**src/rtl/reorder_buffer.sv**
```systemverilog
// Circular reorder buffer with an in-order commit FSM that emits a one-cycle register-file strobe.
// Optional build macro ROB_X0_FILTER_EN suppresses the write strobe for entries whose dest is register 0.
module reorder_buffer #(
  parameter int DEPTH = 8,
  parameter int TAGW  = 3
) (
  input  logic            clk,
  input  logic            rst,
  input  logic            allocValid,
  input  logic [4:0]      allocDest,
  input  logic [2:0]      allocType,
  output logic            allocReady,
  output logic [TAGW-1:0] allocTag,
  input  logic            completeValid,
  input  logic [TAGW-1:0] completeTag,
  input  logic [31:0]     completeData,
  input  logic            flush,
  output logic            ROBwriteEnable,
  output logic [31:0]     ROBwriteData,
  output logic [4:0]      ROBwriteIndex,
  output logic [2:0]      ROBwriteType,
  output logic [TAGW:0]   count
);

  typedef enum logic {IDLE, STROBE} state_e;

  localparam logic [TAGW:0] DEPTH_CNT = (TAGW+1)'(DEPTH);

  state_e            state_q, state_d;
  logic [TAGW-1:0]   head_q, head_d;
  logic [TAGW-1:0]   tail_q, tail_d;
  logic [TAGW:0]     count_q, count_d;
  logic [DEPTH-1:0]  valid_q, valid_d;
  logic [DEPTH-1:0]  done_q, done_d;
  logic [4:0]        dest_q [DEPTH];
  logic [4:0]        dest_d [DEPTH];
  logic [2:0]        type_q [DEPTH];
  logic [2:0]        type_d [DEPTH];
  logic [31:0]       data_q [DEPTH];
  logic [31:0]       data_d [DEPTH];

  logic              wen_q, wen_d;
  logic [31:0]       wdata_q, wdata_d;
  logic [4:0]        widx_q, widx_d;
  logic [2:0]        wtype_q, wtype_d;

  logic              alloc_fire;
  logic              comp_fire;
  logic              comp_head;
  logic              head_done;
  logic [31:0]       head_data;
  logic              commit;
  logic              wr_ok;

  assign allocReady     = (count_q < DEPTH_CNT);
  assign allocTag       = tail_q;
  assign count          = count_q;
  assign ROBwriteEnable = wen_q;
  assign ROBwriteData   = wdata_q;
  assign ROBwriteIndex  = widx_q;
  assign ROBwriteType   = wtype_q;

`ifdef ROB_X0_FILTER_EN
  assign wr_ok = (dest_q[head_q] != 5'd0);
`else
  assign wr_ok = 1'b1;
`endif

  always_comb begin
    state_d = state_q;
    head_d  = head_q;
    tail_d  = tail_q;
    count_d = count_q;
    valid_d = valid_q;
    done_d  = done_q;
    dest_d  = dest_q;
    type_d  = type_q;
    data_d  = data_q;
    wen_d   = 1'b0;
    wdata_d = wdata_q;
    widx_d  = widx_q;
    wtype_d = wtype_q;

    alloc_fire = allocValid && allocReady && !flush;
    comp_fire  = completeValid && valid_q[completeTag] && !flush
                 && !(alloc_fire && (completeTag == tail_q));
    // A completion landing on the head this cycle is forwarded so it commits next cycle.
    comp_head  = comp_fire && (completeTag == head_q);
    head_done  = done_q[head_q] || comp_head;
    head_data  = comp_head ? completeData : data_q[head_q];
    commit     = (state_q == IDLE) && valid_q[head_q] && head_done && !flush;

    if (comp_fire) begin
      done_d[completeTag] = 1'b1;
      data_d[completeTag] = completeData;
    end

    if (alloc_fire) begin
      valid_d[tail_q] = 1'b1;
      done_d[tail_q]  = 1'b0;
      dest_d[tail_q]  = allocDest;
      type_d[tail_q]  = allocType;
      tail_d          = tail_q + 1'b1;
    end

    // Commit stage: IDLE launches the strobe, STROBE forces the mandatory low cycle.
    case (state_q)
      IDLE: begin
        if (commit) begin
          valid_d[head_q] = 1'b0;
          done_d[head_q]  = 1'b0;
          head_d          = head_q + 1'b1;
          state_d         = STROBE;
          if (wr_ok) begin
            wen_d   = 1'b1;
            wdata_d = head_data;
            widx_d  = dest_q[head_q];
            wtype_d = type_q[head_q];
          end
        end
      end
      default: state_d = IDLE;
    endcase

    case ({alloc_fire, commit})
      2'b10:   count_d = count_q + 1'b1;
      2'b01:   count_d = count_q - 1'b1;
      default: count_d = count_q;
    endcase

    if (flush) begin
      valid_d = '0;
      done_d  = '0;
      head_d  = '0;
      tail_d  = '0;
      count_d = '0;
      state_d = IDLE;
      wen_d   = 1'b0;
    end
  end

  always_ff @(posedge clk) begin
    if (rst) begin
      state_q <= IDLE;
      head_q  <= '0;
      tail_q  <= '0;
      count_q <= '0;
      valid_q <= '0;
      done_q  <= '0;
      wen_q   <= 1'b0;
      wdata_q <= '0;
      widx_q  <= '0;
      wtype_q <= '0;
    end else begin
      state_q <= state_d;
      head_q  <= head_d;
      tail_q  <= tail_d;
      count_q <= count_d;
      valid_q <= valid_d;
      done_q  <= done_d;
      wen_q   <= wen_d;
      wdata_q <= wdata_d;
      widx_q  <= widx_d;
      wtype_q <= wtype_d;
    end
  end

  // Entry payload is qualified by valid/done, so it needs no reset.
  always_ff @(posedge clk) begin
    dest_q <= dest_d;
    type_q <= type_d;
    data_q <= data_d;
  end

endmodule

```
**config.mk**
```make
export PLATFORM = asap7
export DESIGN_NAME = reorder_buffer
export DESIGN_NICKNAME = d
export VERILOG_FILES = /design/src/rtl/reorder_buffer.sv
export SDC_FILE = /design/constraint.sdc
export NUM_CORES = 1
export LEC_CHECK = 0
export ABC_AREA = 0
export BUFFER_PORTS_ARGS = -buffer_cell BUFx2_ASAP7_75t_R
export CORE_MARGIN = 1
export CORE_UTILIZATION = 45
export CORNER = TC
export CTS_CLUSTER_SIZE = 12
export DETAILED_ROUTE_END_ITERATION = 10
export PLACE_DENSITY = 0.64
export SLEW_MARGIN = 20
export SYNTH_ARGS = -nofsm -noshare
export SYNTH_HDL_FRONTEND = slang
export SYNTH_SLANG_ARGS = --single-unit
```
**constraint.sdc**
```tcl
# times in ps, capacitances in fF
create_clock -name clk -period 640 [get_ports clk]
set_input_delay 96 -clock clk [delete_from_list [all_inputs] [get_ports clk]]
set_output_delay 96 -clock clk [all_outputs]
set_load 10 [all_outputs]
```
# Yosys cells after proc, flatten, opt, wreduce, memory -nomap -nowiden
# Cells that the tools add are included.
totals:
  wordCells: 126
  register_bits: 387
  inputBits: 48
op_classes:
  muxes: 40
  reduce_logical: 22
  order_cmp: 12
  eq_ne: 4
  n_bitwise: 11
  addsub: 4
ops:
  columns: ["op", "n"]
  rows:
  - ["$bwmux 256", 1]
  - ["$mux 32", 4]
  - ["$bmux 32 s3", 1]
  - ["$demux 32 s3", 1]
  - ["$mux 8", 7]
  - ["$bwmux 40", 1]
  - ["$and 8x8->8", 3]
  - ["$bwmux 24", 1]
  - ["$not 8->8", 2]
  - ["$or 8x8->8", 2]
  - ["$bmux 5 s3", 1]
  - ["$demux 5 s3", 1]
  - ["$logic_and 1x1->1", 15]
  - ["$mux 5", 3]
  - ["$ge 4x4->1 const B", 3]
  - ["$lt 3x4->1 const B", 3]
  - ["$not 3->4", 3]
  - ["$bmux 1 s3", 3]
  - ["$bmux 3 s3", 1]
  - ["$demux 1 s3", 3]
  - ["$demux 3 s3", 1]
  - ["$ge 3x1->1 const B", 3]
  - ["$mux 3", 3]
  - ["$lt 4x1->1 const B", 2]
  - ["other kinds (16)", 25]

# Longest topological paths before layout
depth:
  ltp_word: 12
  mapped_depth: 15
  depth_no_buf: 12

# Worst setup path before layout
# Ideal clock, no wire load.
synth_path:
  path_kind: "register -> register"
  startpoint: "register count_q[3] (netlist: count[3])"
  endpoint: "register count_q[2] (netlist: count[2])"
  path_stages_with_launch: 15
  arrival_ps: 527.6
  slack_ps: 95.0
  setup_time_ps: 17.4
  required_ps: 622.6
  n_path_buf: 2
  path_cell_list: "DFFHQNx1 > INVx1 > OR3x1 > OR4x1 > OA211x2 > BUFx6f > BUFx6f > AOI21x1 > NOR2x1 > FAx1 > OR2x2 > AO211x2 > OA211x2 > XNOR2x1 > AND2x2"
synth_between:
  elab_chain_cells: 12
  elab_cells_between_ends: 14
  cone_classes: "order compare: 1; eq/ne: 2; mux: 1; reduce/logical: 10"
synth_lines:
  columns: ["element", "line", "rtl"]
  rows:
  - ["start, declared", "32", "logic [TAGW:0] count_q, count_d;"]
  - ["start signal, assigned", "158", "count_q <= count_d;"]
  - ["$lt 4x4->1 (*)", "55", "assign allocReady = (count_q < DEPTH_CNT);"]
  - ["$logic_and 1x1->1 (*) (2 in series)", "84", "alloc_fire = allocValid && allocReady && !flush;"]
  - ["$logic_and 1x1->1", "86", "&& !(alloc_fire && (completeTag == tail_q));"]
  - ["$logic_not 1->1", "86", null]
  - ["$logic_and 1x1->1", "86", null]
  - ["$logic_and 1x1->1", "88", "comp_head = comp_fire && (completeTag == head_q);"]
  - ["$logic_or 1x1->1", "89", "head_done = done_q[head_q] || comp_head;"]
  - ["$logic_and 1x1->1 (2 in series)", "91", "commit = (state_q == IDLE) && valid_q[head_q] && head_done && !flush;"]
  - ["$eq 2x1->1 or $eq 2x2->1 (tied branches)", "125", "case ({alloc_fire, commit})"]
  - ["$pmux 4 s2 or $reduce_bool 2->1 (tied branches)", null, null]
# Mark *: on every way between the ends. The rest lies on a longest branch, timed or not.
# A chain may end at the register's enable or synchronous reset.

# Worst setup path after layout
layout_path:
  startpoint: "register head_q[0]"
  endpoint: "register wdata_q[8] (netlist: ROBwriteData[8])"
layout_between:
  elab_chain_cells: 6
  elab_cells_between_ends: 16
  cone_classes: "eq/ne: 1; mux: 8; bitwise: 1; reduce/logical: 6"
layout_lines:
  columns: ["element", "line", "rtl"]
  rows:
  - ["start, declared", "30", "logic [TAGW-1:0] head_q, head_d;"]
  - ["start signal, assigned", "145", "head_q <= '0;"]
  - ["start signal, assigned", "156", "head_q <= head_d;"]
  - ["$bmux 1 s3 (tied with other cells)", "91", null]
  - ["$mux 1 (not written as such) (tied with other cells)", "91", null]
  - ["$logic_and 1x1->1 or $logic_or 1x1->1 (tied branches)", "91, 89", null]
  - ["$logic_and 1x1->1 (2 in series)", "91", null]
  - ["$reduce_and 2->1 (no source line)", null, null]
  - ["end signal, assigned", "162", "wdata_q <= wdata_d;"]
  - ["end, declared", "43", "logic [31:0] wdata_q, wdata_d;"]
# Several ways; a longest one is shown, not always the timed one. The select of a mux whose other input is x is not followed.

==> key figures <==
Run status
  – Status: completed

Logic synthesis
  – Avg Cell Area, Syn: 0.125 um2
  – Synth cell types: 36
  – Mapped Area: 270 um2
  – Mapped Nets: 2212
  – Share of the synthesized area in the top cell type: 41.9%
  – Post-synthesis sequential area ratio: 41.9%
  – Warning count from the yosys run: 1
  – Yosys top cell by area: DFFHQNx1
  – Synth Register Bits: 387
  – Synth area leaders: DFFHQNx1 42%, NAND2x1 13%, OA211x2 9.1%
  – Cells after Synth: 2163

Power
  – Sequential Power Share: 49.2%
  – Clk network pwr share: 36.8%
  – Pwr/cell area: 6660 mW/mm2
  – P_int: 1.43 mW
  – Switching share of total power: 24.0%
  – Psw: 451 uW
  – LEAKAGE: 276 nW
  – VDD IR max: 1910 uV
  – Part of the power in combinational logic: 14.0%

Hold path
  – Class of the worst hold path: input pin to register
  – Hold depth: 2

Critical path
  – Worst Reg-to-Reg Cells: 9
  – CP max FO: 28
  – Critical Path RT: 714 ps
  – Worst path buffer plus inverter count: 2
  – Worst-path cell chain: INVx2 > NAND2x1 > AO33x2 > AO221x1 > AO21x2 > NAND2x2 > BUFx6f > OR3x1 > OA211x2
  – Max incr delay on CP: 112 ps
  – CP Depth: 9
  – CP startpoint kind: register
  – Crit. End Element: register
  – Critical Path AT: 580 ps
  – Delay-heaviest family, CP: compound AO/OA/AOI/OAI gates
  – Critical path class: register to register
  – CP max-delay cell: DFFHQNx3

Routing
  – Routed WL: 5800 um
  – Detail Route Antenna Nets: 0
  – Initial drt markers: 430
  – Avg WL per Cell: 2.51 um
  – DRC Markers: 0
  – Via density: 7.98
  – Vias: 18500
  – TritonRoute pass-1 iters: 4

STA
  – Relative slew margins: 31.2%
  – Unrepaired setup endpoints after global routing: no
  – Fin crit share: 79.2%
  – Final setup skew: 10.9 ps
  – Final Max Slew Viols: 0
  – Fmax: 1970 MHz
  – TNS Setup: 0 ps
  – Tightest Pin Transition: 220 ps
  – # setup viols final: 0
  – Clock period minus worst slack: 507 ps
  – Final hold violation count: 0
  – Setup ws final: 133 ps
  – Hold_ws: 35.5 ps

Finish
  – Area grow syn2layout: 4.73%
  – Commonest non-fill, non-tap cell in the layout: NAND2x1
  – # diodes: 0
  – Post-route insts no fill: 2315
  – Post-Layout Inst Area: 282 um2
  – Filler cells: 2942
  – Net count, final: 2168
  – Share of post-route cells with drive strength above 1: 30.8%
  – Most frequent cells in the layout: 387 x NAND2x1, 384 x DFFHQNx1, 222 x INVx1

Flow run
  – Max Cap Viol: 0

Die
  – Rows: 90
  – Core ar.: 593 um2
  – Die footprint: 701 um2
  – IO Pins: 97
  – Die X: 26.5 um
  – Starting Density: 45.4%
  – Die Ht: 26.5 um

Placement
  – Port Buffers: 96
  – Placed Cells incl. Taps: 2257
  – Final GP Congestion: 0.553
  – Final HPWL DP: 3290 um
  – Pre-CTS WS: 133 ps
  – Placed Area: 268 um2

Clock network
  – Post-CTS Setup Inserts: 0
  – Clock latency at the later pin of the worst-skew pair: 95 ps
  – CTS tree: built
  – Post_cts resized: 0
  – Clk sinks: 387
  – Num CTS Buffers: 38
  – # H-tree levels: 2
  – CTS Hold Bufs: 0
  – CTS max path bufs: 3
  – Clock transition at path regs: 13 ps
  – Root buffer cell: BUFx8

GRT
  – Number of global-route vias before repair: 16500
  – First-pass GRT wire length: 8840 um
  – Largest net degree at the start of global routing: 179
  – Tot GR Track Use: 9.74%
  – Global route overflow: 0
metrics by stage:
| stage | util [%] | power, mW |
|---|---|---|
| floorplan | - | 1.18 |
| global placement | 45.2 | 1.20 |
| detailed placement | 45.2 | 1.20 |
| CTS | 47.4 | 1.89 |
| global route | 47.6 | 1.93 |
| finish | 47.6 | 1.88 |
Yosys cell counts:
cell,count
AND2x2,20
AND3x1,80
AND4x1,73
AO211x2,2
AO21x1,130
AO21x2,1
AO221x1,1
AO33x2,1
AOI21x1,10
AOI22x1,2
BUFx12f,2
BUFx2,168
BUFx3,35
BUFx6f,11
DFFHQNx1,387
FAx1,1
INVx1,223
INVx2,2
NAND2x1,387
NAND2x2,1
NAND3x1,1
NOR2x1,52
NOR2x2,1
NOR3x1,1
OA211x2,210
OA21x2,210
OAI21x1,1
OAI22x1,1
OR2x2,7
OR3x1,120
OR4x1,9
OR4x2,1
OR5x1,1
XNOR2x1,2
XNOR2x2,6
XOR2x2,3
path summary, 6_finish.rpt:
check | startpoint | endpoint | slack [ps]
setup reg to reg | head_q[0]$_SDFFE_PP0P_ | ROBwriteData[8]$_SDFFE_PP0P_ | 133
hold reg to reg | ROBwriteEnable$_SDFF_PP0_ | ROBwriteEnable$_SDFF_PP0_ | 62
setup / recovery | head_q[0]$_SDFFE_PP0P_ | ROBwriteData[8]$_SDFFE_PP0P_ | 133
hold / removal | allocDest[3] | dest_q[23]$_DFFE_PP_ | 36
per-layer routing:
| metal | share of wire [%] | up-vias | global-route usage (%) | routed length (um) |
|---|---|---|---|---|
| M1 | - | 7128 | - | - |
| M2 | 41 | 10300 | 23.4 | 2380 |
| M3 | 49 | 903 | 20.1 | 2840 |
| M4 | 7.2 | 146 | 1.63 | 418 |
| M5 | 2.7 | 0 | 2.19 | 159 |
| M6 | 0 | 0 | 0 | 0 |
| M7 | 0 | - | 0 | 0 |
cell type report:
cell class / instances / area [um2] / area share, %
Timing Repair Buffer: 132 / 11.4 / 4.03
Inverter: 225 / 9.89 / 3.50
Clock inverter: 4 / 1.02 / 0.362
Multi-Input combinational cell: 1335 / 129 / 45.8
Sequential cell: 387 / 113 / 40.0
Clock buffer: 52 / 12.5 / 4.42
Tap cell: 180 / 5.25 / 1.86
worst register-to-register path, stage by stage, from the launching register on:
cell,delay [ps]
DFFHQNx3,112
INVx2,58
NAND2x1,16
AO33x2,43
AO221x1,45
AO21x2,41
NAND2x2,52
BUFx6f,61
OR3x1,32
OA211x2,26
cell families after synthesis:
logic type | after synthesis | share of synthesized area (%)
buffers and inverters | 441 | 10.1
AO/OA/AOI/OAI | 569 | 22.2
AND/OR/NAND/NOR | 754 | 25.0
adder cells (fa/ha/maj) | 1 | 0.0757
flip-flops | 387 | 41.9
XOR/XNOR | 11 | 0.665
state kept, by name, summed over array words and instances, names as in the netlist:
| signal | count |
|---|---|
| ROBwriteEnable | 1 |
| data_q | 256 |
| valid_q | 8 |
| head_q | 3 |
| ROBwriteData | 32 |
| done_q | 8 |
| type_q | 24 |
| ROBwriteIndex | 5 |
| allocTag | 3 |
| count | 4 |
| dest_q | 40 |
| ROBwriteType | 3 |
power by group through the flow:
stage | clock [mW] | sequential [mW] | combinational [mW]
3_5_place_dp | 0 | 0.943 | 0.261
4_1_cts | 0.698 | 0.926 | 0.262
6_report | 0.693 | 0.925 | 0.263
2_1_floorplan | 0 | 0.938 | 0.243
5_1_grt | 0.722 | 0.929 | 0.277
3_3_place_gp | 0 | 0.942 | 0.258
(Power assumes the default switching activity.)
